===== src/rtl/draw_arbiter.sv =====
// -----------------------------------------------------------------------------
// draw_arbiter
//
// Shares one rectangle draw engine between three requesters: brick field (0),
// ball (1) and paddle (2). The arbiter picks a winner round-robin and latches
// that requester's origin and colour. It then pulses eng_start and waits for
// eng_done, and acknowledges the requester with a one-cycle ack pulse. A
// watchdog aborts a draw whose engine never reports completion, and records
// the event in a sticky timeout_err flag.
//
// Ports
//   clk          system clock, rising edge
//   resetn       asynchronous active-low reset
//   req[2:0]     per-requester request, held until its ack
//   req_x[29:0]  per-requester origin x, requester r at [10r+9:10r]
//   req_y[29:0]  per-requester origin y, same packing
//   req_color    per-requester colour, requester r at [3r+2:3r]
//   grant[2:0]   one-hot served requester, ISSUE through ACK
//   ack[2:0]     one-cycle completion/abort pulse to the served requester
//   eng_x/eng_y  latched origin to the engine
//   eng_color    latched colour to the engine
//   eng_start    one-cycle engine start pulse
//   eng_done     one-cycle engine completion pulse
//   busy         high whenever the arbiter is not idle
//   timeout_err  sticky watchdog-abort flag
// -----------------------------------------------------------------------------
module draw_arbiter #(
  parameter logic [15:0] TIMEOUT = 16'd4095
) (
  input  logic        clk,
  input  logic        resetn,
  input  logic [2:0]  req,
  input  logic [29:0] req_x,
  input  logic [29:0] req_y,
  input  logic [8:0]  req_color,
  output logic [2:0]  grant,
  output logic [2:0]  ack,
  output logic [9:0]  eng_x,
  output logic [9:0]  eng_y,
  output logic [2:0]  eng_color,
  output logic        eng_start,
  input  logic        eng_done,
  output logic        busy,
  output logic        timeout_err
);

  typedef enum logic [1:0] {
    S_IDLE  = 2'd0,
    S_ISSUE = 2'd1,
    S_WAIT  = 2'd2,
    S_ACK   = 2'd3
  } state_e;

  state_e      state_q, state_d;
  logic [1:0]  last_q, last_d;
  logic [2:0]  grant_q, grant_d;
  logic [2:0]  ack_q, ack_d;
  logic [9:0]  eng_x_q, eng_x_d;
  logic [9:0]  eng_y_q, eng_y_d;
  logic [2:0]  eng_color_q, eng_color_d;
  logic        eng_start_q, eng_start_d;
  logic        busy_q, busy_d;
  logic        timeout_err_q, timeout_err_d;
  logic [15:0] cnt_q, cnt_d;
  logic [1:0]  winner_s;

  // Successor of a requester index in the 0 -> 1 -> 2 -> 0 ring.
  function automatic logic [1:0] next_idx(input logic [1:0] i);
    logic [1:0] n;
    case (i)
      2'd0:    n = 2'd1;
      2'd1:    n = 2'd2;
      default: n = 2'd0;
    endcase
    return n;
  endfunction

  // Round-robin pick: search starts one past the last served requester.
  // The previously served requester is considered last, so it only wins
  // again when nobody else is pending. Callers qualify with |req.
  function automatic logic [1:0] rr_pick(input logic [2:0] r, input logic [1:0] last);
    logic [1:0] c1;
    logic [1:0] c2;
    logic [1:0] w;
    c1 = next_idx(last);
    c2 = next_idx(c1);
    if (r[c1]) begin
      w = c1;
    end else if (r[c2]) begin
      w = c2;
    end else begin
      w = next_idx(c2);
    end
    return w;
  endfunction

  function automatic logic [2:0] idx_to_onehot(input logic [1:0] i);
    logic [2:0] o;
    case (i)
      2'd0:    o = 3'b001;
      2'd1:    o = 3'b010;
      default: o = 3'b100;
    endcase
    return o;
  endfunction

  function automatic logic [1:0] onehot_to_idx(input logic [2:0] g);
    logic [1:0] i;
    case (g)
      3'b010:  i = 2'd1;
      3'b100:  i = 2'd2;
      default: i = 2'd0;
    endcase
    return i;
  endfunction

  assign winner_s = rr_pick(req, last_q);

  // Next-state and next-output logic for the arbitration FSM.
  always_comb begin
    state_d       = state_q;
    last_d        = last_q;
    grant_d       = grant_q;
    ack_d         = 3'b000;
    eng_x_d       = eng_x_q;
    eng_y_d       = eng_y_q;
    eng_color_d   = eng_color_q;
    eng_start_d   = 1'b0;
    timeout_err_d = timeout_err_q;
    cnt_d         = cnt_q;

    case (state_q)
      S_IDLE: begin
        if (req != 3'b000) begin
          state_d     = S_ISSUE;
          grant_d     = idx_to_onehot(winner_s);
          // Start is registered, so it is raised here to appear in ISSUE.
          eng_start_d = 1'b1;
          case (winner_s)
            2'd0: begin
              eng_x_d     = req_x[9:0];
              eng_y_d     = req_y[9:0];
              eng_color_d = req_color[2:0];
            end
            2'd1: begin
              eng_x_d     = req_x[19:10];
              eng_y_d     = req_y[19:10];
              eng_color_d = req_color[5:3];
            end
            default: begin
              eng_x_d     = req_x[29:20];
              eng_y_d     = req_y[29:20];
              eng_color_d = req_color[8:6];
            end
          endcase
        end else begin
          state_d = S_IDLE;
        end
      end

      S_ISSUE: begin
        // eng_done is deliberately not looked at here.
        cnt_d   = 16'd0;
        state_d = S_WAIT;
      end

      S_WAIT: begin
        // Done takes priority over the watchdog when both coincide.
        if (eng_done) begin
          state_d = S_ACK;
          ack_d   = grant_q;
        end else if (cnt_q == (TIMEOUT - 16'd1)) begin
          state_d       = S_ACK;
          ack_d         = grant_q;
          timeout_err_d = 1'b1;
        end else begin
          cnt_d = cnt_q + 16'd1;
        end
      end

      S_ACK: begin
        last_d  = onehot_to_idx(grant_q);
        grant_d = 3'b000;
        state_d = S_IDLE;
      end

      default: begin
        state_d = S_IDLE;
        grant_d = 3'b000;
      end
    endcase

    busy_d = (state_d != S_IDLE);
  end

  // State and registered-output flops.
  always_ff @(posedge clk or negedge resetn) begin
    if (!resetn) begin
      state_q       <= S_IDLE;
      last_q        <= 2'd2;
      grant_q       <= 3'b000;
      ack_q         <= 3'b000;
      eng_x_q       <= 10'd0;
      eng_y_q       <= 10'd0;
      eng_color_q   <= 3'b000;
      eng_start_q   <= 1'b0;
      busy_q        <= 1'b0;
      timeout_err_q <= 1'b0;
      cnt_q         <= 16'd0;
    end else begin
      state_q       <= state_d;
      last_q        <= last_d;
      grant_q       <= grant_d;
      ack_q         <= ack_d;
      eng_x_q       <= eng_x_d;
      eng_y_q       <= eng_y_d;
      eng_color_q   <= eng_color_d;
      eng_start_q   <= eng_start_d;
      busy_q        <= busy_d;
      timeout_err_q <= timeout_err_d;
      cnt_q         <= cnt_d;
    end
  end

  assign grant       = grant_q;
  assign ack         = ack_q;
  assign eng_x       = eng_x_q;
  assign eng_y       = eng_y_q;
  assign eng_color   = eng_color_q;
  assign eng_start   = eng_start_q;
  assign busy        = busy_q;
  assign timeout_err = timeout_err_q;

endmodule


===== config.mk =====
export PLATFORM = asap7
export DESIGN_NAME = draw_arbiter
export DESIGN_NICKNAME = d
export VERILOG_FILES = /design/src/rtl/draw_arbiter.sv
export SDC_FILE = /design/constraint.sdc
export NUM_CORES = 1
export LEC_CHECK = 0
export ABC_CLOCK_PERIOD_IN_PS = 590
export BUFFER_PORTS_ARGS = -buffer_cell BUFx2_ASAP7_75t_R
export CORE_MARGIN = 1
export CORE_UTILIZATION = 45
export CORNER = WC
export DETAILED_ROUTE_END_ITERATION = 6
export HOLD_SLACK_MARGIN = 12.0
export PLACE_DENSITY = 0.72
export SLEW_MARGIN = 20
export SYNTH_ARGS = -nofsm -noshare
export SYNTH_HDL_FRONTEND = slang
export SYNTH_SLANG_ARGS = --single-unit

===== constraint.sdc =====
# times in ps, capacitances in fF
create_clock -name clk -period 590 [get_ports clk]
set_input_delay 118 -clock clk [delete_from_list [all_inputs] [get_ports clk]]
set_output_delay 118 -clock clk [all_outputs]
set_load 1 [all_outputs]

==> results of run 1 <==
routing by layer:
layer  part of all wire [%]  up-vias  routed length, um
M6                        0        0                  0
M1                        -     1270                  -
M7                        0        -                  0
M5                      9.5        0                 88
M2                       34     1760                310
M3                       46      216                421
M4                       11       84                104
logic make-up after synthesis:
family / synth area share (%)
buffers and inverters: 9.42
AND/OR/NAND/NOR: 18.9
other: 0.102
AO/OA/AOI/OAI: 25.0
flip-flops: 46.1
XOR/XNOR: 0.375
layout by cell type (no fill, tap or decap), types with 4 or more instances in the layout:
master,count
OAI21x1,10
AO21x1,8
AO22x1,22
INVx1,53
NOR2x1,4
OR5x1,5
OA21x2,5
AO221x1,22
BUFx2,114
OA211x2,10
AND2x2,4
OR3x1,12
NAND2x1,27
OR2x2,7
AND3x1,5
AND4x2,4
TIEHIx1,52
DFFASRHQNx1,52
area by class of cell:
class	instances	area [sq um]
clock inverters	1	0.0729
repair buffers	111	8.15
flip-flops and latches	52	19.7
tie cells	52	2.27
clock buffers	7	0.714
fillers	525	37.1
multi-input cells	167	19.0
inverters	53	2.32
well taps	70	2.04
power breakdown:
group          switching [mW]  internal, mW  total, mW  leakage (nW)
logic                  0.0917        0.0877      0.180           343
registers              0.0262         0.114      0.140           119
clock network          0.0251        0.0164     0.0415          12.4
worst max-delay path: stages, from the launching register on:
cell and delay [ps]:
DFFASRHQNx1 129, OR4x1 81, OR5x1 86, OAI21x1 73, AO21x1 56, OA211x2 42
registers in the layout (all words and copies together), names as in the netlist:
name,cells
ack,3
busy,1
cnt_q,16
eng_color,3
eng_start,1
eng_x,10
eng_y,10
grant,3
last_q,2
state_q,2
timeout_err,1
stage by stage:
stage	setup WS [ps]	instance area, sq um	instances
2_1_floorplan	121	45.0	345
3_3_place_gp	107	53.5	505
3_5_place_dp	103	53.5	505
4_1_cts	94.2	54.2	513
5_1_grt	82.0	54.2	513
6_report	93.3	54.2	513
worst max path at each step:
stage | depth (start not counted) | end | slack (ps)
6_report | 5 | cnt_q[9] | 93
5_1_grt | 5 | cnt_q[9] | 82
4_1_cts | 5 | state_q[0] | 94
3_5_place_dp | 5 | state_q[0] | 103
3_3_place_gp | 5 | state_q[0] | 107
2_1_floorplan | 5 | state_q[0] | 121
==> flow_summary_export.csv, run 1 <==
group,metric,value,unit
timing,worst_pin_slew,216,ps
worst_setup_path,crit_fanout,12,
die,die-area,138,sq um
synth,synth_most_common_cell,"INVx1",
worst_setup_path,reg2reg_depth,5,
timing,period_needed,497,ps
worst_setup_path,arrival,557,ps
grt,grt_pass1_vias,3291,
die,core,91.3,sq um
clock_tree,numCtsBuffers,5,
detailed_routing,dr_total_vias,3330,
synth,yosys-top-cells-count,"INVx1, DFFASRHQNx1, NAND2x1",
worst_setup_path,startpoint,"cnt_q[2]",
clock_tree,cts.sinks,52,
synth,syn_area,42.7,sq um
timing,grt_setup_unrepaired,"no",
worst_setup_path,critPathLaunchType,"flip-flop",
synth,yosysUniqueCellTypes,35,
clock_tree,cts_resized,0,
grt,grt.m2_usage,16.6,%
synth,synth_area_leader_cell,"DFFASRHQNx1",
detailed_routing,first_pass_iters,4,
clock_tree,postCtsSetupBuffers,0,
worst_setup_path,criticalPathCategory,"flip-flop to flip-flop",
placement,globalplace.congestion,0.576,
timing,clock.fmax,2010,MHz
timing,slew_headroom,32.6,%
clock_tree,htree_levels,2,
die,rows,35,
timing,fin_crit_sh,84.2,%
detailed_routing,drc,0,
grt,use_m4,3.62,%
clock_tree,clkSlewWorstSetupHoldPaths,73,ps
timing,hold_viol,0,
synth,avgSynthCellArea,0.145,sq um
grt,grt_pass1_wl,1.47,mm
placement,dp_hpwl,710,um
detailed_routing,drt_wl_total,924,um
worst_setup_path,reg2reg_to,"cnt_q[9]",
timing,holdWs,44.8,ps
finish,antenna_cells,0,
timing,setup_viol,0,
pwr,total_power,362,uW
synth,yosysTopAreaCellShare,46.1,%
hold_path,min_path_type,"primary input to async pin",
clock_tree,cts_root_buf,"BUFx2",
worst_setup_path,r2r_start,"cnt_q[2]",
finish,final_util,59.4,%
pwr,p_per_area,6670,nW/um^2
finish,area_growth,26.9,%
clock_tree,clk_latency,87,ps
synth,synth.area.top_cells,"DFFASRHQNx1, AO221x1, AO22x1",
worst_setup_path,cp-end-kind,"flip-flop",
die,initial_utilization,46.8,%
synth,syn_inst,294,
clock_tree,cts_tree,"built",
die,dieHeight,11.7,um
detailed_routing,drtIter0Drc,101,
synth,yosysWarnings,1,
grt,track_usage,8.18,%
synth,ys_async_sr_fraction,100,%
grt,grt-ovfl-total,0,
worst_setup_path,rrSetupSlack,93,ps
worst_setup_path,cp.required,650,ps
synth,ys.flop_type,"DFFASRHQNx1",
detailed_routing,routedWlPerCell,1.80,um
grt,gr-usage-m3,16.2,%
clock_tree,hold_buffers,0,
status,status,"finished, final reports clean",
finish,drive_gt1_share,35.7,%
clock_tree,clockBufferDepth,2,
grt,grt_max_degree,54,
timing,setup-tns-final,0,ps
die,io_pins,107,
detailed_routing,via_per_inst,6.49,
synth,yosysSeqAreaShare,46.1,%
pwr,p_leak,475,nW
timing,finalMaxSlewViolations,0,
synth,synth_seq_cells,52,
die,die_x,11.7,um
finish,nets,517,
grt,grt-busiest-layer,"M2",
detailed_routing,antenna_left,0,
placement,io_buffer_count,106,
job,maxCapViolations,0,
timing,skew,11.2,ps
pwr,vdd_drop_max,2530,uV
Note: power is estimated with default switching activity, not from simulation.
==> run 2: changes to the inputs <==
Settings changed: ABC_CLOCK_PERIOD_IN_PS 590 to 470.
Clock period 590 ps to 470 ps, I/O delays scaled along.
==> run 2 against run 1 <==
Die area unchanged; setup slack lost 86 ps; clock skew is 0.13 ps lower; cell area increased by 3.0%; core utilization up 1.8 points; non-clock buffer count increased by 21; total power increased by 26%; routed wire length fell by 1.1%; global-route usage is 0.13 points lower; flip-flop and latch count stayed put; combinational power is 31% higher; critical path type unchanged; highest routed layer unchanged.
==> flow_summary_export.csv, run 2 (synthesis gave the netlist of run 1 again) <==
group,metric,value,unit
finish,antenna_cells,0,
status,status,"finished, final reports clean",
die,dieHeight,11.7,um
timing,slew_headroom,52.8,%
clock_tree,clockBufferDepth,2,
worst_setup_path,cp_top_family,"simple AND/OR/NAND/NOR gates",
timing,clock.fmax,2160,MHz
die,core,91.3,sq um
detailed_routing,wl_m3,436,um
worst_setup_path,crit_cells,5,
detailed_routing,drc,0,
finish,layout_commonest_cell,"BUFx2",
clock_tree,htree_levels,2,
detailed_routing,antenna_left,0,
timing,grt_setup_unrepaired,"no",
worst_setup_path,cp-end-kind,"flip-flop",
grt,grt_pass1_vias,3268,
die,die_x,11.7,um
clock_tree,cts_resized,0,
worst_setup_path,reg2reg_depth,5,
timing,skew,11.0,ps
detailed_routing,drtIter0Drc,88,
timing,setup_viol,0,
worst_setup_path,critPathLaunchType,"flip-flop",
grt,grt_pass1_wl,1.45,mm
pwr,p_leak,507,nW
clock_tree,cts_tree,"built",
placement,io_buffer_count,106,
grt,track_usage,8.05,%
worst_setup_path,cp.required,533,ps
die,initial_utilization,46.8,%
worst_setup_path,critPathSlowestCell,"DFFASRHQNx1",
die,io_pins,107,
worst_setup_path,rrSetupSlack,7,ps
detailed_routing,m2Wirelength,299,um
timing,finalMaxSlewViolations,0,
finish,nets,538,
detailed_routing,routedWlPerCell,1.71,um
worst_setup_path,r2r_start,"cnt_q[6]",
job,maxCapViolations,0,
finish,largest_reg_flops,16,
grt,grt-ovfl-total,0,
pwr,vdd_drop_max,3130,uV
placement,dp_hpwl,708,um
clock_tree,cts.sinks,52,
placement,globalplace.congestion,0.559,
clock_tree,clk_latency,90,ps
worst_setup_path,criticalPathCategory,"flip-flop to flip-flop",
grt,grt_max_degree,37,
detailed_routing,dr_total_vias,3479,
worst_setup_path,crit_end,"state_q[0]",
clock_tree,cts_root_buf,"BUFx2",
detailed_routing,dr_wl_m4,96,um
finish,drive_gt1_share,38.6,%
worst_setup_path,crit_buf_inv,0,
clock_tree,numCtsBuffers,5,
worst_setup_path,reg2reg_to,"state_q[0]",
finish,largest_register,"cnt_q",
clock_tree,clkSlewWorstSetupHoldPaths,78,ps
timing,fin_crit_sh,98.5,%
finish,area_growth,30.8,%
die,die-area,138,sq um
timing,worst_pin_slew,151,ps
worst_setup_path,startpoint,"cnt_q[6]",
finish,final_cell_mix,"BUFx2, INVx1, DFFASRHQNx1, TIEHIx1, NAND2x1",
worst_setup_path,arrival,526,ps
hold_path,min_path_type,"primary input to async pin",
worst_setup_path,crit_top_cell,"OR5x1",
pwr,p_per_area,8150,nW/um^2
die,rows,35,
finish,fin_area,55.9,sq um
detailed_routing,via_per_inst,6.51,
timing,setup-tns-final,0,ps
detailed_routing,drt_wl_total,914,um
worst_setup_path,cp_slowest_stage_delay,111,ps
placement,place_area,54.4,sq um
worst_setup_path,path_cells,"OR4x1, OR5x1, OR5x1, AO21x2, NAND2x2",
detailed_routing,first_pass_iters,4,
worst_setup_path,crit_fanout,4,
timing,period_needed,463,ps
timing,hold_viol,0,
==> run 2: cell types whose count changed in the layout (fill, tap and decap cells not counted), sizes merged <==
| cell | delta |
|---|---|
| BUF | +19 |
| INV | +2 |
==> run 2: power by group <==
| part | switching (mW) | leakage, nW | internal (mW) | total (mW) |
|---|---|---|---|---|
| clock network | 0.0345 | 9.31 | 0.0118 | 0.0463 |
| logic | 0.119 | 378 | 0.116 | 0.235 |
| registers | 0.0312 | 119 | 0.143 | 0.174 |
==> run 2: metrics by stage <==
step	hold slack [ps]	std cells	setup WS (ps)	util [%]	total power, mW
global placement	83.8	515	16.3	59.5	0.408
global route	12.9	534	2.69	61.2	0.477
detailed placement	84.5	515	17.0	59.5	0.410
floorplan	51.2	345	1.19	-	0.349
finish	21.1	534	6.94	61.2	0.455
CTS	17.9	524	1.22	60.3	0.456
==> run 2: timing repair <==
item / CTS / global route
endpoints found under the setup margin: 0 / 7
hold buffers: 1 / 7
hold endpoints to repair: 15 / 7
setup buffers: 0 / 3
==> run 2: worst min-delay path by stage <==
stage | slack, ps | startpoint | to | depth (start not counted)
after global routing | 13 | req_y[6] | eng_y[6] | 2
after detailed placement | 84 | timeout_err | timeout_err | 1
after floorplan | 51 | resetn | last_q[1] | 0
after CTS | 18 | req_x[6] | eng_x[6] | 2
after global placement | 84 | eng_y[9] | eng_y[9] | 1
final | 21 | resetn | grant[0] | 2
==> run 2: routing by layer <==
layer	vias to the layer above	part of all wire, %	GRT usage [%]
M3	246	48	15.7
M7	-	0	0
M4	73	11	3.19
M5	0	8.9	4.48
M6	0	0	0
M1	1312	-	-
M2	1848	33	16.4
==> run 2: worst register-to-register path: cells and delay by family, from the launching register on <==
kind / cells / stage delay [ps]
compound gates: 1 / 66
flops: 1 / 111
simple gates: 4 / 260
==> run 2: final cells by class <==
cell class | instances | area, sq um
Inverter | 53 | 2.32
Fill cell | 504 | 35.5
Tap cell | 70 | 2.04
Multi-Input combinational cell | 167 | 19.0
Sequential cell | 52 | 19.7
Tie cell | 52 | 2.27
Clock inverter | 3 | 0.277
Timing Repair Buffer | 132 | 9.94
Clock buffer | 5 | 0.365
==> run 3: changes to the inputs <==
Settings changed: ABC_CLOCK_PERIOD_IN_PS 470 to 370, PLACE_DENSITY 0.72 to 0.75.
Clock period 470 ps to 370 ps, I/O delays scaled along.
==> run 3 against run 2 <==
The run now ends with negative setup slack unresolved; core utilization increased by 7.4 points; critical path depth grew 2; hold slack worse by 3.0 ps; non-clock buffer count rose by 68; die area unchanged; clock skew grew 0.37 ps; first-iteration DRC count fell by 20%; cell area is 12% higher.
==> flow_summary_export.csv, run 3 (synthesis gave the netlist of run 1 again) <==
group,metric,value,unit
worst_setup_path,arrival,496,ps
die,die-area,138,sq um
timing,skew,11.4,ps
detailed_routing,antenna_left,0,
hold_path,min_path_type,"primary input to async pin",
placement,globalplace.congestion,0.559,
grt,grt-ovfl-total,0,
finish,fin_area,62.6,sq um
die,die_x,11.7,um
worst_setup_path,cp_slowest_stage_delay,109,ps
timing,worst_pin_slew,157,ps
timing,fin_crit_sh,117,%
worst_setup_path,cp.required,432,ps
finish,antenna_cells,0,
pwr,total_power,676,uW
grt,grt_pass1_vias,3683,
clock_tree,clockBufferDepth,2,
grt,track_usage,9.57,%
finish,layout_commonest_cell,"BUFx2",
die,io_pins,107,
clock_tree,clk_latency,88,ps
worst_setup_path,critPathSlowestCell,"DFFASRHQNx1",
die,dieHeight,11.7,um
grt,grt_pass1_wl,1.72,mm
clock_tree,cts_root_buf,"BUFx2",
worst_setup_path,cp-end-kind,"flip-flop",
detailed_routing,wl_m3,534,um
detailed_routing,m2Wirelength,349,um
die,rows,35,
detailed_routing,drtIter0Drc,70,
worst_setup_path,crit_fanout,6,
timing,hold_viol,0,
timing,period_needed,434,ps
detailed_routing,routedWlPerCell,1.79,um
finish,largest_reg_flops,16,
finish,final_cell_mix,"BUFx2, INVx1, DFFASRHQNx1, TIEHIx1, NAND2x1",
worst_setup_path,criticalPathCategory,"flip-flop to flip-flop",
clock_tree,cts.sinks,52,
placement,place_area,56.9,sq um
placement,io_buffer_count,106,
placement,dp_hpwl,785,um
die,initial_utilization,46.8,%
clock_tree,clkSlewWorstSetupHoldPaths,75,ps
finish,area_growth,46.6,%
detailed_routing,via_per_inst,6.32,
timing,setup_viol,45,
finish,drive_gt1_share,50.8,%
pwr,p_per_area,10800,nW/um^2
worst_setup_path,critPathLaunchType,"flip-flop",
finish,largest_register,"cnt_q",
worst_setup_path,startpoint,"cnt_q[6]",
clock_tree,htree_levels,2,
detailed_routing,dr_wl_m4,127,um
status,violations,"negative setup slack",
finish,num-fill-cells,479,
detailed_routing,drt_wl_total,1.08,mm
pwr,vdd_drop_max,3750,uV
detailed_routing,drc,0,
detailed_routing,first_pass_iters,4,
timing,clock.fmax,2300,MHz
clock_tree,numCtsBuffers,5,
clock_tree,cts_tree,"built",
worst_setup_path,path_cells,"OR4x1, BUFx3, OR3x1, OAI21x1, BUFx6f, AO21x1, OA211x2",
detailed_routing,dr_total_vias,3806,
finish,nets,606,
timing,finalMaxSlewViolations,0,
worst_setup_path,r2r_start,"cnt_q[6]",
timing,slew_headroom,50.9,%
die,core,91.3,sq um
timing,grt_setup_unrepaired,"yes",
grt,grt_max_degree,24,
pwr,p_leak,643,nW
status,status,"finished, violations left",
job,maxCapViolations,0,
timing,finalWorstSetupSlack,-64.1,ps
==> run 3: metrics by stage <==
stage | hold slack [ps] | utilization (%) | worst slack, ps | setup TNS (ps) | instances
finish | 18.1 | 68.6 | -64.1 | -1563 | 602
floorplan | 31.2 | - | -86.7 | -1173 | 345
global placement | 83.9 | 62.3 | -59.2 | -864 | 544
detailed placement | 84.9 | 62.3 | -62.3 | -954 | 544
global route | 11.8 | 68.6 | -74.8 | -1967 | 602
CTS | 14.7 | 67.7 | -63.4 | -1504 | 595
==> run 3: what timing repair did <==
| item | in CTS | in global routing |
|---|---|---|
| hold buffers | 25 | 0 |
| endpoints found under the setup margin | 42 | 46 |
| cloned | 8 | 1 |
| setup buffers | 11 | 6 |
| pin swaps | 22 | 9 |
| endpoints found under the hold margin | 43 | 0 |
| resized for setup | 37 | 9 |
==> run 3: critical path, delay by kind of cell (launching register included) <==
kind	cells	cell delay, ps
AOI/OAI and AO/OA	3	101
DFF	1	109
and+or+nand+nor	2	128
buffers and inverters	2	70
==> run 3: worst paths after layout <==
| kind | end | depth (start not counted) | slack (ps) |
|---|---|---|---|
| max | cnt_q[9] | 7 | -64 |
| min | timeout_err | 2 | 18 |
| max reg2reg | cnt_q[9] | 7 | -64 |
| min reg2reg | eng_y[9] | 1 | 82 |
| max in group asynchronous | eng_x[7] | 3 | 213 |
| min in group clk | eng_y[9] | 4 | 20 |
==> run 3: layout make-up <==
type	count	area [sq um]	share of cell area [%]
tap	70	2.04	3.26
clock buffer	5	0.365	0.582
tie	52	2.27	3.63
multi-input combinational	167	19.6	31.2
sequential	52	19.7	31.5
timing repair buffer	200	16.1	25.8
inverter	53	2.32	3.70
clock inverter	3	0.219	0.349
==> run 3: where the power goes <==
| part | leakage (nW) | internal, mW | switching [mW] |
|---|---|---|---|
| registers | 119 | 0.182 | 0.0299 |
| clock network | 7.90 | 0.0140 | 0.0421 |
| logic | 516 | 0.216 | 0.191 |
| total | 643 | 0.412 | 0.263 |
==> run 3: metal layers <==
metal	GRT usage, %	up-vias	share of wire (%)
M1	-	1446	-
M3	20.0	261	49
M4	4.18	62	12
M2	19.6	2037	32
M6	0	0	0
M5	3.12	0	6.3
M7	0	-	0
